## src/rtl/hdmi_pkg.sv

```systemverilog
// Shared TMDS constants, lane indices and the 2-bit chunk selector used by the
// shift scheduler and its lane shifters.
package hdmi_pkg;

  typedef logic [9:0] tmds_sym_t;

  localparam tmds_sym_t  TMDS_BLANK_SYM   = 10'b1101010100;
  localparam tmds_sym_t  TMDS_CLK_PATTERN = 10'b1111100000;
  localparam logic [2:0] PHASE_LAST       = 3'd4;

  localparam int LANE_R   = 0;
  localparam int LANE_G   = 1;
  localparam int LANE_B   = 2;
  localparam int LANE_CLK = 3;

  // Chunk for phase p is sym[2p+1:2p]; phase never exceeds PHASE_LAST.
  function automatic logic [1:0] sym_chunk(input tmds_sym_t sym, input logic [2:0] ph);
    case (ph)
      3'd0:    sym_chunk = sym[1:0];
      3'd1:    sym_chunk = sym[3:2];
      3'd2:    sym_chunk = sym[5:4];
      3'd3:    sym_chunk = sym[7:6];
      default: sym_chunk = sym[9:8];
    endcase
  endfunction

endpackage

```

## src/rtl/tmds_lane_shift.sv

```systemverilog
// One TMDS data lane: 10-bit symbol register loaded at the symbol boundary,
// presenting the 2-bit chunk selected by the current phase.
module tmds_lane_shift
  import hdmi_pkg::*;
(
  input  logic       clock,
  input  logic       reset_n,
  input  logic       i_load,
  input  tmds_sym_t  i_sym,
  input  logic [2:0] i_phase,
  output logic [1:0] o_chunk
);

  tmds_sym_t r_shift;

  always_ff @(posedge clock or negedge reset_n) begin
    if (!reset_n) begin
      r_shift <= TMDS_BLANK_SYM;
    end else if (i_load) begin
      r_shift <= i_sym;
    end
  end

  assign o_chunk = sym_chunk(r_shift, i_phase);

endmodule

```

## src/rtl/hdmi_tmds_shift_scheduler.sv

```systemverilog
// HDMI TMDS shift scheduler: 1-entry hold buffer feeding three 10-bit lane shifters
// plus the clock lane, 2 bits/lane/cycle. Define HDMI_SHIFTER_UFCNT_EN for underflow_count.
module hdmi_tmds_shift_scheduler
  import hdmi_pkg::*;
(
  input  logic       clock,
  input  logic       reset_n,
  input  logic       enable,
  input  tmds_sym_t  sym_r,
  input  tmds_sym_t  sym_g,
  input  tmds_sym_t  sym_b,
  input  logic       sym_valid,
  output logic       sym_ready,
  output logic [7:0] pos,
  output logic [7:0] neg,
  output logic       underflow,
  output logic [2:0] phase
`ifdef HDMI_SHIFTER_UFCNT_EN
  ,
  output logic [15:0] underflow_count
`endif
);

  logic [2:0] r_phase;
  tmds_sym_t  r_hold [3];
  logic       r_hold_valid;
  logic [7:0] r_pos;
  logic [7:0] r_neg;

  logic       w_last;
  logic       w_take;
  logic       w_hold_use;
  tmds_sym_t  w_sym_in [3];
  logic [1:0] w_chunk [3];
  logic [7:0] w_pos_nxt;

  assign w_last     = (r_phase == PHASE_LAST);
  // Gating with reset_n keeps ready low while the block is held in reset.
  assign sym_ready  = reset_n & enable & (~r_hold_valid | w_last);
  assign w_take     = sym_valid & sym_ready;
  assign w_hold_use = r_hold_valid & enable;
  assign underflow  = w_last & ~r_hold_valid & enable;

  assign w_sym_in[LANE_R] = sym_r;
  assign w_sym_in[LANE_G] = sym_g;
  assign w_sym_in[LANE_B] = sym_b;

  always_ff @(posedge clock or negedge reset_n) begin
    if (!reset_n) begin
      r_phase <= 3'd0;
    end else begin
      r_phase <= w_last ? 3'd0 : r_phase + 3'd1;
    end
  end

  always_ff @(posedge clock or negedge reset_n) begin
    if (!reset_n) begin
      r_hold_valid <= 1'b0;
      for (int i = 0; i < 3; i++) r_hold[i] <= TMDS_BLANK_SYM;
    end else if (w_take) begin
      r_hold_valid <= 1'b1;
      for (int i = 0; i < 3; i++) r_hold[i] <= w_sym_in[i];
    end else if (!enable || w_last) begin
      r_hold_valid <= 1'b0;
    end
  end

  genvar gi;
  for (gi = 0; gi < 3; gi++) begin : g_lane
    tmds_lane_shift u_lane (
      .clock   (clock),
      .reset_n (reset_n),
      .i_load  (w_last),
      .i_sym   (w_hold_use ? r_hold[gi] : TMDS_BLANK_SYM),
      .i_phase (r_phase),
      .o_chunk (w_chunk[gi])
    );
  end

  always_comb begin
    w_pos_nxt = 8'h00;
    for (int i = 0; i < 3; i++) w_pos_nxt[2*i +: 2] = w_chunk[i];
    w_pos_nxt[2*LANE_CLK +: 2] = sym_chunk(TMDS_CLK_PATTERN, r_phase);
  end

  always_ff @(posedge clock or negedge reset_n) begin
    if (!reset_n) begin
      r_pos <= 8'h00;
      r_neg <= 8'hFF;
    end else begin
      r_pos <= w_pos_nxt;
      r_neg <= ~w_pos_nxt;
    end
  end

  assign pos   = r_pos;
  assign neg   = r_neg;
  assign phase = r_phase;

`ifdef HDMI_SHIFTER_UFCNT_EN
  logic [15:0] r_uf_count;

  always_ff @(posedge clock or negedge reset_n) begin
    if (!reset_n) begin
      r_uf_count <= 16'h0000;
    end else if (underflow && (r_uf_count != 16'hFFFF)) begin
      r_uf_count <= r_uf_count + 16'd1;
    end
  end

  assign underflow_count = r_uf_count;
`endif

endmodule

```

## config.mk

```make
export PLATFORM = ihp-sg13g2
export DESIGN_NAME = hdmi_tmds_shift_scheduler
export DESIGN_NICKNAME = d
export VERILOG_FILES = /design/src/rtl/hdmi_pkg.sv /design/src/rtl/tmds_lane_shift.sv /design/src/rtl/hdmi_tmds_shift_scheduler.sv
export SDC_FILE = /design/constraint.sdc
export NUM_CORES = 1
export LEC_CHECK = 0
export BUFFER_PORTS_ARGS = -buffer_cell sg13g2_buf_4
export CELL_PAD_IN_SITES_DETAIL_PLACEMENT = 0
export CELL_PAD_IN_SITES_GLOBAL_PLACEMENT = 1
export CORE_AREA = 20 20 152 155
export DETAILED_ROUTE_END_ITERATION = 7
export DIE_AREA = 0 0 172 175
export PLACE_DENSITY_LB_ADDON = 0.1
export SLEW_MARGIN = 40
export SYNTH_ARGS = -nofsm -noshare
export SYNTH_HDL_FRONTEND = slang
export SYNTH_SLANG_ARGS = --single-unit
```

## constraint.sdc

```tcl
create_clock -name clock -period 2.6 [get_ports clock]
set_clock_uncertainty 0.2 [all_clocks]
set_input_delay 0.26 -clock clock [delete_from_list [all_inputs] [get_ports clock]]
set_output_delay 0.26 -clock clock [all_outputs]
set_load 0.02 [all_outputs]
```

==> results.sh, run 1 <==
export IMPL_crit_path_top_delay_cell="dfrbpq_1"
export IMPL_ir_worst_vdd_mv=3.20
export IMPL_routedWlPerCell_um=25.2
export IMPL_dpl_hpwl_um=7950
export IMPL_setup_viol=0
export IMPL_grt_pass1_wl_um=16600
export IMPL_antenna_found_initial=0
export IMPL_yosysUniqueCellTypes=22
export IMPL_rows=35
export IMPL_critPathMaxStageDelay_ns=0.26
export IMPL_drv_fanout=1
export IMPL_wl_metal2_um=5270
export IMPL_globalplace_congestion=0.502
export IMPL_htree_levels=4
export IMPL_cts_buffers=17
export IMPL_synthTopCellsByCount="dfrbpq_1 (80), nand2_1 (61), o21ai_1 (60)"
export IMPL_violations="max-fanout violations"
export IMPL_synth_seq_cells=80
export IMPL_arrival_ns=1.27
export IMPL_ys_seq_area_frac=0.653
export IMPL_taps=0
export IMPL_slew_viol_final=0
export IMPL_numPortBuffers=54
export IMPL_die_area_mm2=0.0301
export IMPL_die_x_um=172
export IMPL_fin_tns_setup_ns=0
export IMPL_drt_total_wl_um=10300
export IMPL_clkLatencyLatePin_ns=0.33
export IMPL_drv_cap=0
export IMPL_gr_total_overflow=0
export IMPL_status="complete, but fails checks"
export IMPL_post_route_drc_count=0
export IMPL_track_usage=0.0495
export IMPL_relSlewSlack=0.882
export IMPL_final_util=0.447
export IMPL_period_needed_ns=1.73
export IMPL_ys_flop_type="dfrbpq_1"
export IMPL_wl_metal4_um=15
export IMPL_crit_path_end_kind="output port"
export IMPL_worstSetupPathType="reg -> out"
export IMPL_grt_pass1_vias=2635
export IMPL_n_antenna_cell=0
export IMPL_clk_pin_slew_ns=0.03
export IMPL_syn_area_per_cell_um2=20.6
export IMPL_areaGrowthSynthToFinish_pct=29.6
export IMPL_firstDrtPassIters=4
export IMPL_hold_viol_final=0
export IMPL_drtIter0Drc=49
export IMPL_worstPathCellList="nor2b_2 > nand2_1 > nor3_1 > buf_4"
export IMPL_synth_top_area_share=0.653
export IMPL_rsz0062_at_grt="false"
export IMPL_routed_via_density=5.58
export IMPL_core_area_mm2=0.0174
export IMPL_leakage_nw=657
export IMPL_cts_tree="built"
export IMPL_synth_warnings=1
export IMPL_io_pins=55
export IMPL_finalNetCount=447
export IMPL_worst_pin_slew_ns=0.297
export IMPL_period_share=0.664
export IMPL_syn_area_mm2=0.00601
export IMPL_drtAntennaViolNets=0
export IMPL_cts_sinks=80
export IMPL_yosys_cell_count_top_type="dfrbpq_1"
export IMPL_clock_path_buffers=2
export IMPL_cp_max_fo=8
export IMPL_hp_class="in -> reg"
export IMPL_start_util=0.345
export IMPL_cellPowerDensity_mw_per_mm2=354
export IMPL_crit_path_start_kind="flip-flop"
export IMPL_synthCells=292
export IMPL_drive_above_1_share=0.182
export IMPL_crit_required_ns=2.14
export IMPL_dieHeight_um=175
export IMPL_fmax_ghz=0.579
export IMPL_syn_nets=326
export IMPL_grt_max_degree=17
export IMPL_metal3_length_um=5060
export IMPL_num_vias=2292
export IMPL_yosysTopAreaCell="dfrbpq_1"
export IMPL_clockRootBuffer="buf_4"
export IMPL_synth_area_leaders="dfrbpq_1 (65%), o21ai_1 (9.1%), nand2_1 (7.4%)"
export IMPL_cts_setup_buffers=0
## sequential cells by signal (all words and copies together) (netlist names)
register,flops
pos,8
phase,3
r_hold_valid,1
neg,8
r_hold,30
g_lane.u_lane.r_shift,30
## area by class of cell
cell class | instances | area [um2]
Fill cell | 1025 | 9620
Timing Repair Buffer | 122 | 1570
Inverter | 15 | 83.5
Sequential cell | 80 | 3920
Multi-Input combinational cell | 177 | 1820
Clock buffer | 17 | 392
## path summary, 6_finish.rpt
kind	from	to	slack [ns]	depth (start not counted)
hold / removal	enable	g_lane[0].u_lane.r_shift[6]	0.07	5
setup / recovery	phase[1]	underflow	0.87	4
min in group asynchronous	reset_n	r_hold[28]	0.10	2
hold reg to reg	g_lane[0].u_lane.r_shift[3]	g_lane[0].u_lane.r_shift[3]	0.08	2
max in group asynchronous	reset_n	r_hold[1]	1.32	5
setup reg to reg	phase[1]	r_hold[5]	1.01	5
## where the power goes
part	total, W	switching, W	internal (W)
Combinational	0.000171	0.0000667	0.000104
Sequential	0.00182	0.0000362	0.00179
Clock	0.000763	0.000300	0.000463
## critical path, delay by kind of cell, from the launching register on
family | cells | cell delay (ns)
and+or+nand+nor | 3 | 0.52
DFF | 1 | 0.26
buffers and inverters | 1 | 0.15
## through the flow
stage | hold WS (ns) | worst slack, ns | cells | power (W) | area, um2
3_5_place_dp | 0.0761 | 0.969 | 362 | 0.00198 | 6870
5_1_grt | 0.0862 | 0.694 | 411 | 0.00285 | 7780
3_3_place_gp | 0.0742 | 0.988 | 362 | 0.00198 | 6870
2_1_floorplan | 0.0617 | 1.16 | 292 | 0.00190 | 6010
6_report | 0.0688 | 0.872 | 411 | 0.00276 | 7780
4_1_cts | 0.0630 | 0.831 | 411 | 0.00278 | 7780
## what timing repair did
item / CTS / global route
hold buffers: 32 / 0
endpoints found under the hold margin: 31 / 0
resized for setup: 0 / 0
endpoints found under the setup margin: 0 / 0
## layout by cell type, fill, tap and decap left out, types with 2 or more instances in the layout
cell           synthesis  routed
dlygate4sd3_1          0      32
nor2_1                 6       6
mux2_1                15      15
mux4_1                 6       6
dfrbpq_1              80      80
a21oi_1               15      15
o21ai_1               60      60
buf_8                  2      16
buf_4                  0      55
nand2_1               61      61
nor2b_1                3       3
inv_1                 14      14
buf_1                 15      36
nor3_1                 2       2
or2_1                  2       2
## layer usage
metal,vias to the layer above,share of wire,GRT usage
Metal3,4,0.49,0.0853
Metal2,996,0.51,0.116
Metal4,0,0.0014,0
Metal5,-,0,0
Metal1,1292,-,-
## cell families (layout without fill, tap and decap cells)
kind of cell	Yosys count	count (layout)	share of synthesized area
buffers and inverters	35	154	0.0444
XOR/XNOR	2	2	0.00483
AND/OR/NAND/NOR	77	77	0.0970
flip-flops	80	80	0.653
multiplexers	21	21	0.0834
AO/OA/AOI/OAI	77	77	0.118
(Power assumes the default switching activity.)
==> inputs of run 2 (changes only) <==
--- a/config.mk
+++ b/config.mk
@@ -5,12 +5,13 @@
 export SDC_FILE = /design/constraint.sdc
 export NUM_CORES = 1
 export LEC_CHECK = 0
+export ABC_AREA = 1
 export BUFFER_PORTS_ARGS = -buffer_cell sg13g2_buf_4
 export CELL_PAD_IN_SITES_DETAIL_PLACEMENT = 0
 export CELL_PAD_IN_SITES_GLOBAL_PLACEMENT = 1
-export CORE_AREA = 20 20 152 155
+export CORE_AREA = 20 20 156 159
 export DETAILED_ROUTE_END_ITERATION = 7
-export DIE_AREA = 0 0 172 175
+export DIE_AREA = 0 0 176 179
 export PLACE_DENSITY_LB_ADDON = 0.1
 export SLEW_MARGIN = 40
 export SYNTH_ARGS = -nofsm -noshare
==> constraint.sdc (replaced) <==
create_clock -name clock -period 1.8 [get_ports clock]
set_clock_uncertainty 0.2 [all_clocks]
set_input_delay 0.18 -clock clock [delete_from_list [all_inputs] [get_ports clock]]
set_output_delay 0.18 -clock clock [all_outputs]
set_load 0.02 [all_outputs]
==> results.sh, run 2 <==
export IMPL_rsz0062_at_grt="false"
export IMPL_die_x_um=176
export IMPL_cp_startpoint="reset_n"
export IMPL_drt_total_wl_um=12000
export IMPL_clk_pin_slew_ns=0.03
export IMPL_cts_buffers=17
export IMPL_grt_pass1_wl_um=19000
export IMPL_cellPowerDensity_mw_per_mm2=487
export IMPL_post_place_ws_ns=0.429
export IMPL_crit_path_end_kind="flip-flop"
export IMPL_period_share=0.942
export IMPL_yosysUniqueCellTypes=17
export IMPL_dieHeight_um=179
export IMPL_synthTopCellsByCount="dfrbpq_1 (80), nand2_1 (76), inv_1 (60), nand3_1 (33), o21ai_1 (32)"
export IMPL_cp_num_buf_inv=6
export IMPL_drv_cap=0
export IMPL_setup_viol=0
export IMPL_finalNetCount=545
export IMPL_slew_viol_final=0
export IMPL_clockRootBuffer="buf_4"
export IMPL_numPortBuffers=54
export IMPL_drtIter0Drc=67
export IMPL_crit_required_ns=1.82
export IMPL_r2r_start="phase[0]"
export IMPL_fmax_ghz=0.590
export IMPL_htree_levels=4
export IMPL_grt_pass1_vias=3027
export IMPL_hp_class="reg -> reg"
export IMPL_synth_seq_cells=80
export IMPL_wl_metal2_um=6200
export IMPL_crit_path_top_delay_cell="dlygate4sd3_1"
export IMPL_antenna_found_initial=0
export IMPL_rows=36
export IMPL_period_needed_ns=1.70
export IMPL_ys_flop_type="dfrbpq_1"
export IMPL_top_layer="Metal4"
export IMPL_ys_seq_area_frac=0.624
export IMPL_cp_top_family="buffers and inverters"
export IMPL_synth_area_leaders="dfrbpq_1 (62%), nand2_1 (8.8%), inv_1 (5.2%)"
export IMPL_cts_setup_buffers=0
export IMPL_core_area_mm2=0.0185
export IMPL_timing_rr_end="r_hold[0]"
export IMPL_num_fill_cells=1115
export IMPL_final_common_cell="dfrbpq_1"
export IMPL_firstDrtPassIters=4
export IMPL_drive_above_1_share=0.161
export IMPL_wl_metal4_um=66
export IMPL_globalplace_congestion=0.514
export IMPL_num_vias=2727
export IMPL_synth_top_area_share=0.624
export IMPL_arrival_ns=1.72
export IMPL_yosysTopAreaCell="dfrbpq_1"
export IMPL_worst_pin_slew_ns=0.417
export IMPL_syn_nets=414
export IMPL_io_pins=55
export IMPL_areaGrowthSynthToFinish_pct=30.4
export IMPL_ir_worst_vdd_mv=6.48
export IMPL_cts_sinks=80
export IMPL_reg2reg_slack_ns=0.14
export IMPL_drtAntennaViolNets=0
export IMPL_n_antenna_cell=0
export IMPL_taps=0
export IMPL_crit_path_start_kind="input pin"
export IMPL_critPathMaxStageDelay_ns=0.41
export IMPL_cp_max_fo=8
export IMPL_grt_max_degree=17
export IMPL_final_cell_mix="dfrbpq_1 (80), nand2_1 (76), inv_1 (60), buf_4 (55), buf_1 (40)"
export IMPL_relSlewSlack=0.834
export IMPL_routed_via_density=5.36
export IMPL_gr_total_overflow=0
export IMPL_post_route_drc_count=0
export IMPL_reg2regPathDepth=8
export IMPL_metal3_length_um=5680
export IMPL_worstSetupPathType="in -> reg"
export IMPL_start_util=0.340
export IMPL_status="complete, but fails checks"
export IMPL_worstPathCellList="dlygate4sd3_1 > buf_4 > nand2_1 > inv_1 > buf_1 > buf_2 > nand4_1 > dlygate4sd3_1 > nand2_1"
export IMPL_routedWlPerCell_um=23.5
export IMPL_dpl_hpwl_um=9250
export IMPL_drv_fanout=1
export IMPL_critical_path_depth=9
export IMPL_hold_viol_final=0
export IMPL_crit_end="r_hold[0]"
export IMPL_clkLatencyLatePin_ns=0.33
export IMPL_die_area_mm2=0.0315
export IMPL_syn_area_per_cell_um2=16.5
export IMPL_top_regs="g_lane.u_lane.r_shift: 30 flops, r_hold: 30 flops"
export IMPL_setup_slack_ns=0.104
export IMPL_track_usage=0.0545
export IMPL_cts_tree="built"
export IMPL_synth_warnings=1
export IMPL_fin_tns_setup_ns=0
export IMPL_syn_area_mm2=0.00629
export IMPL_leakage_nw=693
export IMPL_violations="max-fanout violations"
export IMPL_yosys_cell_count_top_type="dfrbpq_1"
export IMPL_clock_path_buffers=2
export IMPL_synthCells=380
[run 2: changes by cell type after synthesis, sizes merged, moves of 9 or more]
cell	previous run	this run
nand2	61	78
nand4	0	30
nor2	7	26
mux2	15	0
inv	15	61
nand3	1	33
a21oi	16	7
o21ai	60	32
[run 2: power breakdown]
group | internal [W] | switching [W] | total [W]
combinational | 0.000140 | 0.000120 | 0.000260
sequential | 0.00257 | 0.0000492 | 0.00262
clock | 0.000669 | 0.000438 | 0.00111
[run 2: worst reg2reg max path, stage delays in order, from the launching register on]
cell and delay (ns):
dfrbpq_1 0.23, nor2_2 0.09, nand2_2 0.10, nand2_2 0.06, buf_1 0.17, buf_2 0.17
nand4_1 0.09, dlygate4sd3_1 0.41, nand2_1 0.04
[run 2: cells by family (layout without fill, tap and decap cells)]
group / count (synthesis) / after routing / synth area share
buffers and inverters: 84 / 213 / 0.0817
DFF: 80 / 80 / 0.624
AOI/OAI and AO/OA: 40 / 40 / 0.0583
and+or+nand+nor: 175 / 175 / 0.234
xor gates and xnor gates: 1 / 1 / 0.00231
[run 2: final cells by class]
class / count / area, um2 / area share
Timing Repair Buffer: 135 / 1700 / 0.207
Sequential cell: 80 / 3920 / 0.478
Clock buffer: 17 / 392 / 0.0478
Multi-Input combinational cell: 216 / 1850 / 0.226
Inverter: 61 / 334 / 0.0407
[run 2: how the worst min path moves through the flow]
stage | start | endpoint | cells past startpoint
3_5_place_dp | r_hold[9] | r_hold[9] | 2
5_1_grt | r_hold[26] | r_hold[26] | 2
6_report | r_hold[9] | r_hold[9] | 2
4_1_cts | r_hold[9] | r_hold[9] | 2
3_3_place_gp | r_hold[9] | r_hold[9] | 2
2_1_floorplan | r_hold[12] | r_hold[12] | 2
[run 2: timing repair]
item,4_1_cts,5_1_grt
hold endpoints to repair,38,0
setup endpoints to repair,0,2
resized for setup,0,2
hold buffers,35,0
[run 2: metal layers]
metal / track usage / vias up
Metal4: 0 / 0
Metal2: 0.131 / 1170
Metal1: - / 1549
Metal3: 0.0920 / 8
Metal5: 0 / -
[run 2: per-stage QoR]
step | std cells | util | total power (W) | hold slack (ns) | instance area, um2
after global routing | 509 | 0.443 | 0.00414 | 0.105 | 8200
after floorplan | 380 | - | 0.00273 | 0.0660 | 6290
after CTS | 509 | 0.443 | 0.00403 | 0.0890 | 8190
after detailed placement | 457 | 0.391 | 0.00286 | 0.0788 | 7230
after global placement | 457 | 0.391 | 0.00286 | 0.0776 | 7230
final | 509 | 0.443 | 0.00399 | 0.0868 | 8200
